**src/rtl/mem_port_arbiter_if.sv**
```systemverilog
// Signal bundle of the shared data-memory port: IF/MEM requester handshakes and RAM side.
// master = requesters plus memory array; slave = the arbiter.
interface mem_port_arbiter_if #(
   parameter int DATA_W = 32,
   parameter int ADDR_W = 32
);
   logic              if_req;
   logic [ADDR_W-1:0] if_addr;
   logic              if_gnt;
   logic              if_rvalid;
   logic [DATA_W-1:0] if_rdata;
   logic              if_err;

   logic              mem_req;
   logic              mem_we;
   logic [ADDR_W-1:0] mem_addr;
   logic [DATA_W-1:0] mem_wdata;
   logic              mem_gnt;
   logic              mem_rvalid;
   logic [DATA_W-1:0] mem_rdata;
   logic              mem_err;

   logic              ram_en;
   logic              ram_we;
   logic [ADDR_W-1:0] ram_addr;
   logic [DATA_W-1:0] ram_wdata;
   logic [DATA_W-1:0] ram_rdata;
   logic              ram_err;

   logic              busy;

   modport slave (
      input  if_req, if_addr, mem_req, mem_we, mem_addr, mem_wdata, ram_rdata, ram_err,
      output if_gnt, if_rvalid, if_rdata, if_err,
      output mem_gnt, mem_rvalid, mem_rdata, mem_err,
      output ram_en, ram_we, ram_addr, ram_wdata, busy
   );

   modport master (
      output if_req, if_addr, mem_req, mem_we, mem_addr, mem_wdata, ram_rdata, ram_err,
      input  if_gnt, if_rvalid, if_rdata, if_err,
      input  mem_gnt, mem_rvalid, mem_rdata, mem_err,
      input  ram_en, ram_we, ram_addr, ram_wdata, busy
   );
endinterface

```
**src/rtl/mem_port_arbiter.sv**
```systemverilog
// Shares one single-port memory between IF (read) and MEM (read/write); grant in the request cycle,
// response MEM_LAT cycles later; requests are held by the requester until gnt, one access in flight.
module mem_port_arbiter #(
   parameter int DATA_W     = 32,
   parameter int ADDR_W     = 32,
   parameter int MEM_BYTES  = 4096,
   parameter int MEM_LAT    = 2,
   parameter int MAX_STREAK = 4
) (
   input  logic              CLK,
   input  logic              RST_N,
   mem_port_arbiter_if.slave bus
);
   localparam int CNT_W = (MEM_LAT > 1) ? $clog2(MEM_LAT) : 1;
   localparam int ST_W  = $clog2(MAX_STREAK + 1);
   localparam logic [ADDR_W-1:0] ADDR_LIMIT = ADDR_W'(MEM_BYTES);

   typedef enum logic {S_IDLE, S_WAIT} state_t;

   state_t            r_state;
   logic [CNT_W-1:0]  r_cnt;
   logic [ST_W-1:0]   r_streak;
   logic              r_own_if;
   logic              r_we;
   logic              r_chk_err;

   logic              w_idle;
   logic              w_wait;
   logic              w_pick_if;
   logic              w_grant;
   logic [ADDR_W-1:0] w_addr;
   logic              w_we;
   logic              w_bad;
   logic              w_ram_go;
   logic              w_resp;
   logic [DATA_W-1:0] w_rdata;
   logic              w_err;

   // Outputs are gated by RST_N so nothing leaks out (and no request is released) during reset.
   assign w_idle    = RST_N && (r_state == S_IDLE);
   assign w_wait    = RST_N && (r_state == S_WAIT);
   assign w_pick_if = bus.if_req && (!bus.mem_req || (r_streak == ST_W'(MAX_STREAK)));
   assign w_grant   = w_idle && (bus.if_req || bus.mem_req);
   assign w_addr    = w_pick_if ? bus.if_addr : bus.mem_addr;
   assign w_we      = !w_pick_if && bus.mem_we;
   assign w_bad     = (w_addr[1:0] != 2'b00) || (w_addr >= ADDR_LIMIT);
   assign w_ram_go  = w_grant && !w_bad;
   assign w_resp    = w_wait && (r_cnt == '0);

   assign bus.if_gnt    = w_grant && w_pick_if;
   assign bus.mem_gnt   = w_grant && !w_pick_if;
   assign bus.ram_en    = w_ram_go;
   assign bus.ram_we    = w_ram_go && w_we;
   assign bus.ram_addr  = w_ram_go ? w_addr : '0;
   assign bus.ram_wdata = (w_ram_go && w_we) ? bus.mem_wdata : '0;
   assign bus.busy      = w_grant || w_wait;

   // A check error never issued ram_en, so ram_err can only add to it when the access really ran.
   assign w_rdata = (r_we || r_chk_err) ? '0 : bus.ram_rdata;
   assign w_err   = r_chk_err || bus.ram_err;

   assign bus.if_rvalid  = w_resp && r_own_if;
   assign bus.if_rdata   = (w_resp && r_own_if) ? w_rdata : '0;
   assign bus.if_err     = w_resp && r_own_if && w_err;
   assign bus.mem_rvalid = w_resp && !r_own_if;
   assign bus.mem_rdata  = (w_resp && !r_own_if) ? w_rdata : '0;
   assign bus.mem_err    = w_resp && !r_own_if && w_err;

   always_ff @(posedge CLK) begin
      if (!RST_N) begin
         r_state   <= S_IDLE;
         r_cnt     <= '0;
         r_streak  <= '0;
         r_own_if  <= 1'b0;
         r_we      <= 1'b0;
         r_chk_err <= 1'b0;
      end else begin
         case (r_state)
            S_IDLE: begin
               if (w_grant) begin
                  r_state   <= S_WAIT;
                  r_cnt     <= CNT_W'(MEM_LAT - 1);
                  r_own_if  <= w_pick_if;
                  r_we      <= w_we;
                  r_chk_err <= w_bad;
                  // Streak only grows while IF is actually being held off.
                  if (w_pick_if || !bus.if_req) begin
                     r_streak <= '0;
                  end else if (r_streak != ST_W'(MAX_STREAK)) begin
                     r_streak <= r_streak + ST_W'(1);
                  end
               end
            end
            S_WAIT: begin
               if (r_cnt == '0) begin
                  r_state <= S_IDLE;
               end else begin
                  r_cnt <= r_cnt - CNT_W'(1);
               end
            end
            default: r_state <= S_IDLE;
         endcase
      end
   end
endmodule
```
**src/flat_wrapper.sv**
```systemverilog
// flat-port wrapper written by rule: the top's interface ports become plain ports
module mem_port_arbiter_flat 
#(
   parameter int DATA_W     = 32,
   parameter int ADDR_W     = 32,
   parameter int MEM_BYTES  = 4096,
   parameter int MEM_LAT    = 2,
   parameter int MAX_STREAK = 4
)
  (CLK, RST_N, bus_if_req, bus_if_addr, bus_mem_req, bus_mem_we, bus_mem_addr, bus_mem_wdata, bus_ram_rdata, bus_ram_err, bus_if_gnt, bus_if_rvalid, bus_if_rdata, bus_if_err, bus_mem_gnt, bus_mem_rvalid, bus_mem_rdata, bus_mem_err, bus_ram_en, bus_ram_we, bus_ram_addr, bus_ram_wdata, bus_busy);
  mem_port_arbiter_if #(.DATA_W(DATA_W), .ADDR_W(ADDR_W)) bus_i ();
  input  logic CLK;
  input  logic RST_N;
  input wire logic [$bits(bus_i.if_req)-1:0] bus_if_req;
  input wire logic [$bits(bus_i.if_addr)-1:0] bus_if_addr;
  input wire logic [$bits(bus_i.mem_req)-1:0] bus_mem_req;
  input wire logic [$bits(bus_i.mem_we)-1:0] bus_mem_we;
  input wire logic [$bits(bus_i.mem_addr)-1:0] bus_mem_addr;
  input wire logic [$bits(bus_i.mem_wdata)-1:0] bus_mem_wdata;
  input wire logic [$bits(bus_i.ram_rdata)-1:0] bus_ram_rdata;
  input wire logic [$bits(bus_i.ram_err)-1:0] bus_ram_err;
  output wire logic [$bits(bus_i.if_gnt)-1:0] bus_if_gnt;
  output wire logic [$bits(bus_i.if_rvalid)-1:0] bus_if_rvalid;
  output wire logic [$bits(bus_i.if_rdata)-1:0] bus_if_rdata;
  output wire logic [$bits(bus_i.if_err)-1:0] bus_if_err;
  output wire logic [$bits(bus_i.mem_gnt)-1:0] bus_mem_gnt;
  output wire logic [$bits(bus_i.mem_rvalid)-1:0] bus_mem_rvalid;
  output wire logic [$bits(bus_i.mem_rdata)-1:0] bus_mem_rdata;
  output wire logic [$bits(bus_i.mem_err)-1:0] bus_mem_err;
  output wire logic [$bits(bus_i.ram_en)-1:0] bus_ram_en;
  output wire logic [$bits(bus_i.ram_we)-1:0] bus_ram_we;
  output wire logic [$bits(bus_i.ram_addr)-1:0] bus_ram_addr;
  output wire logic [$bits(bus_i.ram_wdata)-1:0] bus_ram_wdata;
  output wire logic [$bits(bus_i.busy)-1:0] bus_busy;
  assign bus_i.if_req = bus_if_req;
  assign bus_i.if_addr = bus_if_addr;
  assign bus_i.mem_req = bus_mem_req;
  assign bus_i.mem_we = bus_mem_we;
  assign bus_i.mem_addr = bus_mem_addr;
  assign bus_i.mem_wdata = bus_mem_wdata;
  assign bus_i.ram_rdata = bus_ram_rdata;
  assign bus_i.ram_err = bus_ram_err;
  assign bus_if_gnt = bus_i.if_gnt;
  assign bus_if_rvalid = bus_i.if_rvalid;
  assign bus_if_rdata = bus_i.if_rdata;
  assign bus_if_err = bus_i.if_err;
  assign bus_mem_gnt = bus_i.mem_gnt;
  assign bus_mem_rvalid = bus_i.mem_rvalid;
  assign bus_mem_rdata = bus_i.mem_rdata;
  assign bus_mem_err = bus_i.mem_err;
  assign bus_ram_en = bus_i.ram_en;
  assign bus_ram_we = bus_i.ram_we;
  assign bus_ram_addr = bus_i.ram_addr;
  assign bus_ram_wdata = bus_i.ram_wdata;
  assign bus_busy = bus_i.busy;
  mem_port_arbiter #(.DATA_W(DATA_W), .ADDR_W(ADDR_W), .MEM_BYTES(MEM_BYTES), .MEM_LAT(MEM_LAT), .MAX_STREAK(MAX_STREAK)) u_core (.CLK(CLK), .RST_N(RST_N), .bus(bus_i));
endmodule
```
**config.mk**
```make
export PLATFORM = ihp-sg13g2
export DESIGN_NAME = mem_port_arbiter_flat
export DESIGN_NICKNAME = d
export VERILOG_FILES = /design/src/rtl/mem_port_arbiter_if.sv /design/src/rtl/mem_port_arbiter.sv /design/src/flat_wrapper.sv
export SDC_FILE = /design/constraint.sdc
export NUM_CORES = 1
export LEC_CHECK = 0
export BUFFER_PORTS_ARGS = -buffer_cell sg13g2_buf_2
export CORE_MARGIN = 20
export CORE_UTILIZATION = 25
export CTS_BUF_LIST = sg13g2_buf_8
export DETAILED_ROUTE_END_ITERATION = 10
export PLACE_DENSITY = 0.72
export SLEW_MARGIN = 20
export SYNTH_ARGS = -nofsm -noshare
export SYNTH_HDL_FRONTEND = slang
export SYNTH_SLANG_ARGS = --single-unit
```
**constraint.sdc**
```tcl
create_clock -name CLK -period 1.6 [get_ports CLK]
set_clock_uncertainty 0.1 [all_clocks]
set_input_delay 0.08 -clock CLK [delete_from_list [all_inputs] [get_ports CLK]]
set_output_delay 0.08 -clock CLK [all_outputs]
set_load 0.1 [all_outputs]
```
Word level (Yosys, flattened, before mapping)
Index checks and enable logic that the tools add are counted.
{"block": "word_totals", "reg_bits": 8, "latchBits": 0, "ram_bits": 0, "mem_bits_ro": 0, "in_bits": 134, "word_cells": 58, "memories": 0}
{"block": "op_classes", "addsub": 2, "n_mul": 0, "div_mod_pow": 0, "order_cmp": 1, "eq_ne": 3, "n_shift": 0, "n_mux": 14, "bitwise": 2, "n_reduce_logical": 30}
{"operator": "$mux 32", "n": 6}
{"operator": "$ge 32x13->1 const B", "n": 1}
{"operator": "$logic_and 1x1->1", "n": 14}
{"operator": "$logic_or 1x1->1", "n": 7}
{"operator": "$mux 3", "n": 2}
{"operator": "$logic_not 1->1", "n": 5}
{"operator": "$mux 1", "n": 4}
{"operator": "$pmux 1 s2", "n": 2}
{"operator": "$reduce_bool 2->1", "n": 2}
{"operator": "$add 3x1->3 const B", "n": 1}
{"operator": "$eq 3x3->1 const B", "n": 1}
{"operator": "$ne 3x3->1 const B", "n": 1}
{"operator": "$reduce_and 3->1", "n": 1}
{"operator": "$ne 2x1->1 const B", "n": 1}
{"operator": "$not 1->1", "n": 2}
{"operator": "$reduce_and 2->1", "n": 1}
{"operator": "$sub 1x1->1 const B", "n": 1}

Depth between registers and ports, before layout
Gate-level depths: netlist of the first run.
{"block": "logic_depth", "depth_word": 10, "ltp_mapped": 7, "ltp_nobuf": 5}

Worst setup path after synthesis of the first run
Ideal clock, no wire load.
{"block": "synth_path", "path_type": "reg-to-output", "start": "reg u_core.r_state", "end": "out bus_ram_addr[10]", "arrival_ns": 1.398, "path_slack_ns": 0.022, "stages_incl_launch_ff": 7, "cell_sequence": "dfrbpq_1 nand2b_1 nor2_2 nand4_1 a22oi_1 buf_2 and2_1"}
{"block": "synth_between", "elab_chain_len": 5}
{"item": "start: declaration", "line_no": "mem_port_arbiter.sv:20", "rtl": "state_t r_state;"}
{"item": "start signal: assignment", "line_no": "mem_port_arbiter.sv:71", "rtl": "r_state <= S_IDLE;"}
{"item": "start signal: assignment", "line_no": "mem_port_arbiter.sv:81", "rtl": "r_state <= S_WAIT;"}
{"item": "start signal: assignment", "line_no": "mem_port_arbiter.sv:96", "rtl": "r_state <= S_IDLE;"}
{"item": "$not 1->1 (no line)"}
{"item": "$logic_and 1x1->1", "line_no": "mem_port_arbiter.sv:40", "rtl": "assign w_idle = RST_N && (r_state == S_IDLE);"}
{"item": "$logic_and 1x1->1", "line_no": "mem_port_arbiter.sv:43", "rtl": "assign w_grant = w_idle && (bus.if_req || bus.mem_req);"}
{"item": "$logic_and 1x1->1", "line_no": "mem_port_arbiter.sv:47", "rtl": "assign w_ram_go = w_grant && !w_bad;"}
{"item": "net bus_ram_en", "line_no": "flat_wrapper.sv:30", "rtl": "output wire logic [$bits(bus_i.ram_en)-1:0] bus_ram_en;"}
{"item": "$mux 32", "line_no": "mem_port_arbiter.sv:54", "rtl": "assign bus.ram_addr = w_ram_go ? w_addr : '0;"}
{"item": "end: declaration", "line_no": "flat_wrapper.sv:32", "rtl": "output wire logic [$bits(bus_i.ram_addr)-1:0] bus_ram_addr;"}
The timed path passes the listed nets, and every way through them passes these cells.

Worst setup path in the final report of the first run
{"block": "layout_path", "start": "reg u_core.r_state", "end": "out bus_ram_addr[9]"}
{"block": "layout_between", "elab_chain_len": 5}
{"item": "$not 1->1 (no line)"}
{"item": "$logic_and 1x1->1", "line_no": "mem_port_arbiter.sv:40"}
{"item": "$logic_and 1x1->1", "line_no": "mem_port_arbiter.sv:43"}
{"item": "$logic_and 1x1->1", "line_no": "mem_port_arbiter.sv:47"}
{"item": "$mux 32", "line_no": "mem_port_arbiter.sv:54"}
Every way passes these cells.

==> run metrics, run 1 <==
outcome finished clean; LEAKAGE 302 nW; Tap Count 0; share of layout cells above drive strength 1 52.8%; CTS tree done; slowest stage cell, crit path a22oi_1; max-fanout violation count 0; Synth cell types 29; DR vias/cell 4.49; global route overflow 0; slew margin rel. 90.9%; FF/Latch Area 396 um^2; footprint of the multi-input gates 1880 um^2; IO Port Bufs 248; endpoint type of the worst setup path output port; WL Metal2 7970 um; Worst Max-Slew Pin Slew 0.229 ns; CP max stage delay 0.22 ns; f_max 643 MHz; Skew-Pair Late Insertion Delay 0.12 ns; syn_area_per_cell 10.1 um^2; top_reg_cell synth dfrbpq_1; core area 10000 um^2; Clock Path Buffers 2; Die W 142 um; Worst-path clk slew 0.02 ns; nets 676; largest net degree at the start of global routing 9; xor/xnor share of the synthesized area 1.67%; CP top delay family simple AND/OR/NAND/NOR gates; FF+latch count, synth 8; num rows 26; sequential area share after synthesis 15.0%; Setup TNS 0 ns; Area Growth Syn to Fin 149%; global-route usage over all layers 9.59%; H-tree Lvls 1; post-synthesis mux area share 6.94%; Cell Pwr Density 158 nW/um^2; Ant. Diodes 0; first-pass GRT wire length 20600 um; initial core utilization 26.1%; Filler cells 533; worst vdd ir 4.21 mV; crit path cell chain nand2b_2 -> nor2_2 -> buf_1 -> nand3_1 -> a22oi_1 -> buf_4 -> and2_2 -> buf_16; HPWL after DPL 14100 um; Worst Hold Class in -> reg; I/O pin total 271; RePlAce Congestion 0.682; Post-DRT Antenna Nets 0; count of warnings emitted by yosys 1; DRT iter0 DRCs 91; period utilization 97.2%; hold_buf cts 0; final hold violations 0; MaxCap Viol Count 0; WP data arrival 1.38 ns; clk sinks 8; Final setup viols 0; Setup WS post-layout 0.0449 ns; RSZ-0062 raised after global routing true; minimum clock period 1.56 ns; WHS 0.0396 ns; worst slack at placement 0.0663 ns; Finished Layout Cells 540; Simple-Gate Fraction of Synth Area 59.6%; cells after synthesis 259; post-synthesis compound-gate area fraction 2.15%; routed wl Metal3 7060 um; Final Util 65.1%; WL/cell 28.2 um; r2r setup slk 0.39 ns; largest family of logic cells by synthesized area simple AND/OR/NAND/NOR gates; vias 2422; CTS root buffer buf_8; crit path max fanout 8; vias in the first global route 2509; WL Metal4 186 um; Post-Syn Area 2610 um^2; CP Data Required Time 1.42 ns; Crit Path Category reg -> out; Pre-Repair DR Iteration Count 4; Die Footprint 20200 um^2; DRC 0; routed wire length 15200 um; Final Max Tran Viols 0; die span in y 142 um; initial antenna violation count 0; crit start category flop; CP Buf/Inv Count 3; Placed Cells incl. Taps 526; TritonCTS Buffers 3
[metal layers]
metal   vias to the layer above  part of all wire (%)  global-route usage [%]
Metal5                        -                     0                       0
Metal4                        0                   1.2                       0
Metal3                       48                    46                    16.1
Metal2                     1045                    52                    23.1
Metal1                     1329                     -                       -
[report_power, final]
part           internal [W]  switching, W  total [W]
Combinational      0.000178      0.000371   0.000549
Clock              0.000137     0.0000496   0.000187
Sequential         0.000289    0.00000579   0.000294
[synthesized netlist by cell type, drive strengths merged, types with 2 or more instances]
master / number / area (um^2)
nor4: 9 / 131
inv: 6 / 32.7
nand2: 39 / 283
o21ai: 3 / 27.2
xor2: 2 / 29.0
nand3: 5 / 45.4
nor3: 2 / 25.4
nand2b: 3 / 27.2
buf: 38 / 336
nor2: 78 / 573
mux2: 10 / 181
dfrbpq: 8 / 392
and2: 43 / 390
a21oi: 2 / 18.1
or4: 2 / 29.0
nand4: 2 / 21.8
[per-stage QoR]
step           area (um^2)  total power, W
5_1_grt               6510         0.00108
2_1_floorplan         2820        0.000649
3_5_place_dp          6320        0.000833
3_3_place_gp          6320        0.000823
6_report              6510         0.00103
4_1_cts               6390         0.00102
[worst min-delay path, stage by stage]
cell and delay [ns]:
buf_2 0.07, nand3_1 0.04, nand2_1 0.04
[layout make-up]
type	count	area share (%)
Timing Repair Buffer	288	60.2
Multi-Input combinational cell	205	28.8
Sequential cell	8	6.07
Tie cell	30	3.34
Clock buffer	3	1.09
Inverter	6	0.501
[timing repair]
action | CTS | global route
setup buffers | 0 | 11
pin swaps | 0 | 7
endpoints found under the setup margin | 7 | 42
gates resized for setup | 1 | 18
[cells by family (layout without fill, tap and decap cells)]
logic type             count (synthesis)  count (layout)
buffers and inverters                 44             297
flip-flops                             8               8
AND/OR/NAND/NOR                      186             186
multiplexers                          10              10
AO/OA/AOI/OAI                          6               6
XOR/XNOR                               3               3
other                                  2              30
[sequential cells by signal, summed over array words and instances, names as in the netlist]
signal,flops
u_core.r_state,1
u_core.r_chk_err,1
u_core.r_streak,3
u_core.r_we,1
u_core.r_cnt,1
u_core.r_own_if,1
[cells in the final DEF, fill, tap and decap left out, drive strengths merged]
master,instances
or4,2
and4,1
inv,6
and2,43
nor4,9
nand3,5
a22oi,1
o21ai,3
nand2b,3
tielo,22
xnor2,1
nor2b,1
nand2,39
buf,291
xor2,2
dfrbpq,8
or2,1
nand4,2
a21oi,2
mux2,10
tiehi,8
nor2,78
nor3,2
[path summary, 6_finish.rpt]
check,startpoint,end,cells past startpoint
max,u_core.r_state,bus_ram_addr[9],8
min,bus_mem_we,u_core.r_we,3
max reg2reg,u_core.r_state,u_core.r_chk_err,7
min reg2reg,u_core.r_we,u_core.r_we,2
(Power assumes the default switching activity.)
==> run 2: changes to the inputs <==
--- a/config.mk
+++ b/config.mk
@@ -10,6 +10,7 @@
 export CORE_UTILIZATION = 25
 export CTS_BUF_LIST = sg13g2_buf_8
 export DETAILED_ROUTE_END_ITERATION = 10
+export MAX_ROUTING_LAYER = Metal4
 export PLACE_DENSITY = 0.72
 export SLEW_MARGIN = 20
 export SYNTH_ARGS = -nofsm -noshare
==> constraint.sdc (replaced) <==
create_clock -name CLK -period 1.85 [get_ports CLK]
set_clock_uncertainty 0.1 [all_clocks]
set_input_delay 0.0925 -clock CLK [delete_from_list [all_inputs] [get_ports CLK]]
set_output_delay 0.0925 -clock CLK [all_outputs]
set_load 0.1 [all_outputs]
==> run 2 against run 1 <==
Net effect:
- critical path depth stayed put
- final cell count is 2.0% lower
- setup slack better by 0.074 ns
- sequential share of layout area is 1.2 points higher
- largest cell class unchanged
- critical path type unchanged
- combinational power is 18% lower
- clock power is 14% lower
==> run metrics, run 2 (synthesis results as in run 1) <==
RePlAce Congestion 0.849 (was 0.682); WP data arrival 1.54 ns (was 1.38 ns); period utilization 93.6%; Ant. Diodes 0 (unchanged); Filler cells 617 (was 533); IO Port Bufs 248 (unchanged); LEAKAGE 335 nW (was 302 nW); Hold Path Stages 3 (unchanged); TritonCTS Buffers 3 (unchanged); Setup WS post-layout 0.119 ns (was 0.0449 ns); max reg flops 3 (unchanged); Tap Count 0 (unchanged); CP max stage delay 0.19 ns (was 0.22 ns); WL/cell 26.5 um (was 28.2 um); final hold violations 0 (unchanged); I/O pin total 271 (unchanged); f_max 578 MHz; footprint of the multi-input gates 1840 um^2 (was 1880 um^2); global route overflow 0 (unchanged); Worst Max-Slew Pin Slew 0.262 ns (was 0.229 ns); endpoint type of the worst setup path output port (unchanged); HPWL after DPL 12900 um (was 14100 um); num rows 26 (unchanged); die span in y 142 um (unchanged); first-pass GRT wire length 18800 um (was 20600 um); initial antenna violation count 0 (unchanged); worst vdd ir 3.13 mV (was 4.21 mV); Worst Hold Class in -> reg (unchanged); Pre-Repair DR Iteration Count 4 (unchanged); Die W 142 um (unchanged); Skew-Pair Late Insertion Delay 0.12 ns (about the same); CTS tree done (unchanged); Post-Place Cell Area 5200 um^2 (was 6320 um^2); share of layout cells above drive strength 1 49.7% (was 52.8%); hold_buf cts 0 (unchanged); crit start category flop (unchanged); FF/Latch Area 392 um^2 (was 396 um^2); crit path max fanout 8 (unchanged); Worst Reg-to-Reg Cells 6 (was 7); CTS root buffer buf_8 (unchanged); CP Buf/Inv Count 3 (unchanged); WHS Endpoint u_core.r_we (unchanged); outcome finished clean (unchanged); commonest cells after routing, fill and taps aside 237 x buf_2, 76 x nor2_1, 42 x and2_1 (was 212 x buf_2, 76 x nor2_1, 38 x nand2_1); slowest stage cell, crit path dfrbpq_1 (was a22oi_1); Reg-to-Reg End u_core.r_chk_err (unchanged); routed wl Metal3 6850 um (was 7060 um); Die Footprint 20200 um^2 (unchanged); slew margin rel. 89.6% (was 90.9%); nets 665 (was 676); routed wire length 14000 um (was 15200 um); worst slack at placement 0.181 ns (was 0.0663 ns); Post-DRT Antenna Nets 0 (unchanged); DRT iter0 DRCs 101 (was 91); Cell Pwr Density 161 nW/um^2 (was 158 nW/um^2); DRC 0 (unchanged); Final Util 53.6% (was 65.1%); Clock Path Buffers 2 (unchanged); crit path cell chain nand2b_1 -> nor2_2 -> nand4_1 -> nor3_2 -> buf_2 -> buf_1 -> and2_1 -> buf_4 (was nand2b_2 -> nor2_2 -> buf_1 -> nand3_1 -> a22oi_1 -> buf_4 -> and2_2 -> buf_16); vias 2384 (was 2422); global-route usage over all layers 12.1% (was 9.59%); H-tree Lvls 1 (unchanged); Crit Path Category reg -> out (unchanged); cell area after layout 5360 um^2 (was 6510 um^2); WL Metal2 7030 um (was 7970 um); DR vias/cell 4.51 (was 4.49); max-fanout violation count 0 (unchanged); hold_sp bus_mem_we (unchanged); RSZ-0062 raised after global routing true (unchanged); largest net degree at the start of global routing 9 (unchanged); Worst-path clk slew 0.02 ns (about the same); WHS 0.0449 ns (was 0.0396 ns); most common cell after layout, fill and taps aside buf_2 (unchanged); CP Data Required Time 1.66 ns (was 1.42 ns); WL Metal4 121 um (was 186 um); clk sinks 8 (unchanged); Final setup viols 0 (unchanged); minimum clock period 1.73 ns; MaxCap Viol Count 0 (unchanged); CP top delay family simple AND/OR/NAND/NOR gates (unchanged); core area 10000 um^2 (unchanged); vias in the first global route 2468 (was 2509); Area Growth Syn to Fin 105% (was 149%); initial core utilization 26.1% (unchanged); Largest Register u_core.r_streak (unchanged); Final Max Tran Viols 0 (unchanged); Critical R2R Launch u_core.r_state (unchanged); r2r setup slk 0.68 ns (was 0.39 ns)
-- run 2: per-layer routing --
| layer | track usage [%] | part of all wire (%) |
|---|---|---|
| Metal2 | 19.9 | 50 |
| Metal4 | 0 | 0.86 |
| Metal5 | - | 0 |
| Metal3 | 15.3 | 49 |
-- run 2: per-stage QoR --
step	total power (W)	TNS [ns]	instances
2_1_floorplan	0.000561	0	287
3_3_place_gp	0.000695	0	520
3_5_place_dp	0.000702	0	520
4_1_cts	0.000866	0	523
5_1_grt	0.000905	-0.0661	529
6_report	0.000865	0	529
-- run 2: final cells by class --
| cell class | count | share of cell area, % |
|---|---|---|
| Timing Repair Buffer | 277 | 52.3 |
| Multi-Input combinational cell | 205 | 34.4 |
| Sequential cell | 8 | 7.31 |
| Tie cell | 30 | 4.06 |
| Clock buffer | 3 | 1.32 |
| Inverter | 6 | 0.610 |
-- run 2: how the worst max path moves through the flow --
stage	start	end	depth (start not counted)
final	u_core.r_state	bus_ram_wdata[10]	8
after detailed placement	bus_mem_addr[28]	bus_ram_wdata[8]	9
after global placement	bus_mem_addr[28]	bus_ram_wdata[8]	9
after floorplan	u_core.r_state	bus_ram_addr[10]	6
after CTS	u_core.r_streak[0]	bus_ram_wdata[8]	8
after global routing	u_core.r_state	bus_ram_wdata[10]	8
-- run 2: worst register-to-register path, stage delays in order, from the launching register on --
cell	delay, ns
dfrbpq_1	0.19
nand2b_1	0.13
nor2_2	0.11
nand4_1	0.18
buf_1	0.11
a22oi_1	0.17
nor2_1	0.07
-- run 2: timing repair --
action / in CTS / in global routing
setup endpoints to repair: 0 / 13
gates resized for setup: 0 / 9
setup buffers: 0 / 6
-- run 2: power breakdown --
group          switching [W]  total, W  internal [W]
sequential        0.00000570  0.000255      0.000249
combinational       0.000315  0.000449      0.000134
clock              0.0000421  0.000161      0.000119
total               0.000362  0.000865      0.000502
==> run 3: changes to the inputs <==
==> constraint.sdc (replaced) <==
create_clock -name CLK -period 2.15 [get_ports CLK]
set_clock_uncertainty 0.1 [all_clocks]
set_input_delay 0.1075 -clock CLK [delete_from_list [all_inputs] [get_ports CLK]]
set_output_delay 0.1075 -clock CLK [all_outputs]
set_load 0.1 [all_outputs]
==> run 3 against run 2 <==
Net effect:
- final cell count down 1.5%
- largest power group unchanged
- utilization down 4.0 points
- worst hold slack better by 0.014 ns
- combinational power down 15%
- clock power down 11%
- wire length down 2.9%
- setup slack better by 0.21 ns
- sequential share of layout area up 0.59 points
- power down 14%
- critical path depth unchanged
- global-route usage down 0.30 points
- highest routed layer unchanged
- critical path type unchanged
- count of clock-buffer cells in the layout unchanged
==> run metrics, run 3 (synthesis results as in run 1) <==
WL/cell 26.1 um (was 26.5 um); Crit Path Category reg -> out (unchanged); WL Metal4 151 um (was 121 um); Cell Pwr Density 150 nW/um^2 (was 161 nW/um^2); initial core utilization 26.1% (unchanged); Final Max Tran Viols 0 (unchanged); Worst-path clk slew 0.02 ns (about the same); num rows 26 (unchanged); period utilization 84.9%; die span in y 142 um (unchanged); Critical R2R Launch u_core.r_state (unchanged); Total Power 0.000745 W (was 0.000865 W); clk sinks 8 (unchanged); cell area after layout 4960 um^2 (was 5360 um^2); Post-DRT Antenna Nets 0 (unchanged); HPWL after DPL 12500 um (was 12900 um); Worst Hold Class in -> reg (unchanged); RePlAce Congestion 0.845 (was 0.849); WHS 0.0594 ns (was 0.0449 ns); DR vias/cell 4.46 (was 4.51); core area 10000 um^2 (unchanged); crit path max fanout 8 (unchanged); Filler cells 643 (was 617); PostCTS Resize Cnt 0 (unchanged); WHS Endpoint u_core.r_we (unchanged); WP data arrival 1.62 ns (was 1.54 ns); max reg flops 3 (unchanged); Die W 142 um (unchanged); first-pass GRT wire length 18300 um (was 18800 um); hold_buf cts 0 (unchanged); Worst Reg-to-Reg Cells 5 (was 6); CTS root buffer buf_8 (unchanged); Placed Cells incl. Taps 518 (was 520); IO Port Bufs 248 (unchanged); TritonCTS Buffers 3 (unchanged); share of layout cells above drive strength 1 49.7% (about the same); Pre-Repair DR Iteration Count 4 (unchanged); Worst Max-Slew Pin Slew 0.272 ns (was 0.262 ns); DRT iter0 DRCs 77 (was 101); vias in the first global route 2416 (was 2468); crit start category flop (unchanged); # Post-CTS Setup Buffers 0 (unchanged); max-fanout violation count 0 (unchanged); vias 2325 (was 2384); global route overflow 0 (unchanged); I/O pin total 271 (unchanged); Finished Layout Cells 521 (was 529); commonest cells after routing, fill and taps aside 250 x buf_2, 76 x nor2_1, 43 x and2_1 (was 237 x buf_2, 76 x nor2_1, 42 x and2_1); Setup TNS 0 ns (unchanged); Largest Register u_core.r_streak (unchanged); CP Data Required Time 1.94 ns (was 1.66 ns); initial antenna violation count 0 (unchanged); Die Footprint 20200 um^2 (unchanged); f_max 548 MHz; endpoint type of the worst setup path output port (unchanged); FF/Latch Area 392 um^2 (unchanged); outcome finished clean (unchanged); minimum clock period 1.83 ns; Tap Count 0 (unchanged); LEAKAGE 344 nW (was 335 nW); H-tree Lvls 1 (unchanged); footprint of the multi-input gates 1840 um^2 (about the same); Reg-to-Reg End u_core.r_chk_err (unchanged); global-route usage over all layers 11.8% (was 12.1%); r2r setup slk 0.99 ns (was 0.68 ns); worst vdd ir 4.84 mV (was 3.13 mV); final hold violations 0 (unchanged); Clock Path Buffers 2 (unchanged); MaxCap Viol Count 0 (unchanged); slew margin rel. 89.2% (was 89.6%); Final setup viols 0 (unchanged); nets 657 (was 665); largest net degree at the start of global routing 9 (unchanged); Hold Path Stages 3 (unchanged); RSZ-0062 raised after global routing false (was true); Ant. Diodes 0 (unchanged); routed wire length 13600 um (was 14000 um); hold_sp bus_mem_we (unchanged); WL Metal2 6840 um (was 7030 um); Area Growth Syn to Fin 89.7% (was 105%); DRC 0 (unchanged); Skew-Pair Late Insertion Delay 0.12 ns (about the same); routed wl Metal3 6600 um (was 6850 um); Post-Place Cell Area 4890 um^2 (was 5200 um^2); most common cell after layout, fill and taps aside buf_2 (unchanged); CTS tree done (unchanged)
run 3: per-stage QoR:
| step | utilization [%] | setup slack [ns] |
|---|---|---|
| 2_1_floorplan | - | 0.544 |
| 3_3_place_gp | 48.9 | 0.499 |
| 3_5_place_dp | 48.9 | 0.445 |
| 4_1_cts | 49.6 | 0.299 |
| 5_1_grt | 49.6 | 0.134 |
| 6_report | 49.6 | 0.325 |
run 3: layout make-up:
| cell class | instances | share of cell area, % |
|---|---|---|
| clock buffer | 3 | 1.43 |
| inverter | 6 | 0.659 |
| tie | 30 | 4.39 |
| sequential | 8 | 7.90 |
| timing repair buffer | 269 | 48.5 |
| multi-input combinational | 205 | 37.1 |
run 3: layer usage:
metal	share of wire, %	up-vias	track usage [%]
Metal1	-	1289	-
Metal2	50	1012	19.5
Metal3	49	24	14.9
Metal4	1.1	0	0
Metal5	0	-	-
run 3: where the power goes:
part / switching [W] / internal, W / total, W
clock: 0.0000408 / 0.000102 / 0.000143
combinational: 0.000269 / 0.000113 / 0.000382
sequential: 0.00000486 / 0.000214 / 0.000219
total: 0.000315 / 0.000430 / 0.000745
run 3: worst max-delay path, stage by stage, from the launching register on:
cell,delay [ns]
dfrbpq_1,0.19
nand2b_1,0.13
nor2_2,0.16
nand4_1,0.18
nor3_2,0.20
buf_2,0.16
buf_1,0.15
and2_1,0.12
buf_2,0.21
run 3: how the worst max path moves through the flow:
stage	from	end	slack, ns	cells after the start
detailed placement	RST_N	bus_ram_wdata[8]	0.44	9
floorplan	u_core.r_state	bus_ram_addr[10]	0.54	6
CTS	u_core.r_state	bus_ram_wdata[8]	0.30	8
finish	u_core.r_state	bus_ram_wdata[8]	0.32	8
global route	u_core.r_state	bus_ram_wdata[8]	0.13	8
global placement	bus_mem_addr[28]	bus_ram_wdata[9]	0.50	9
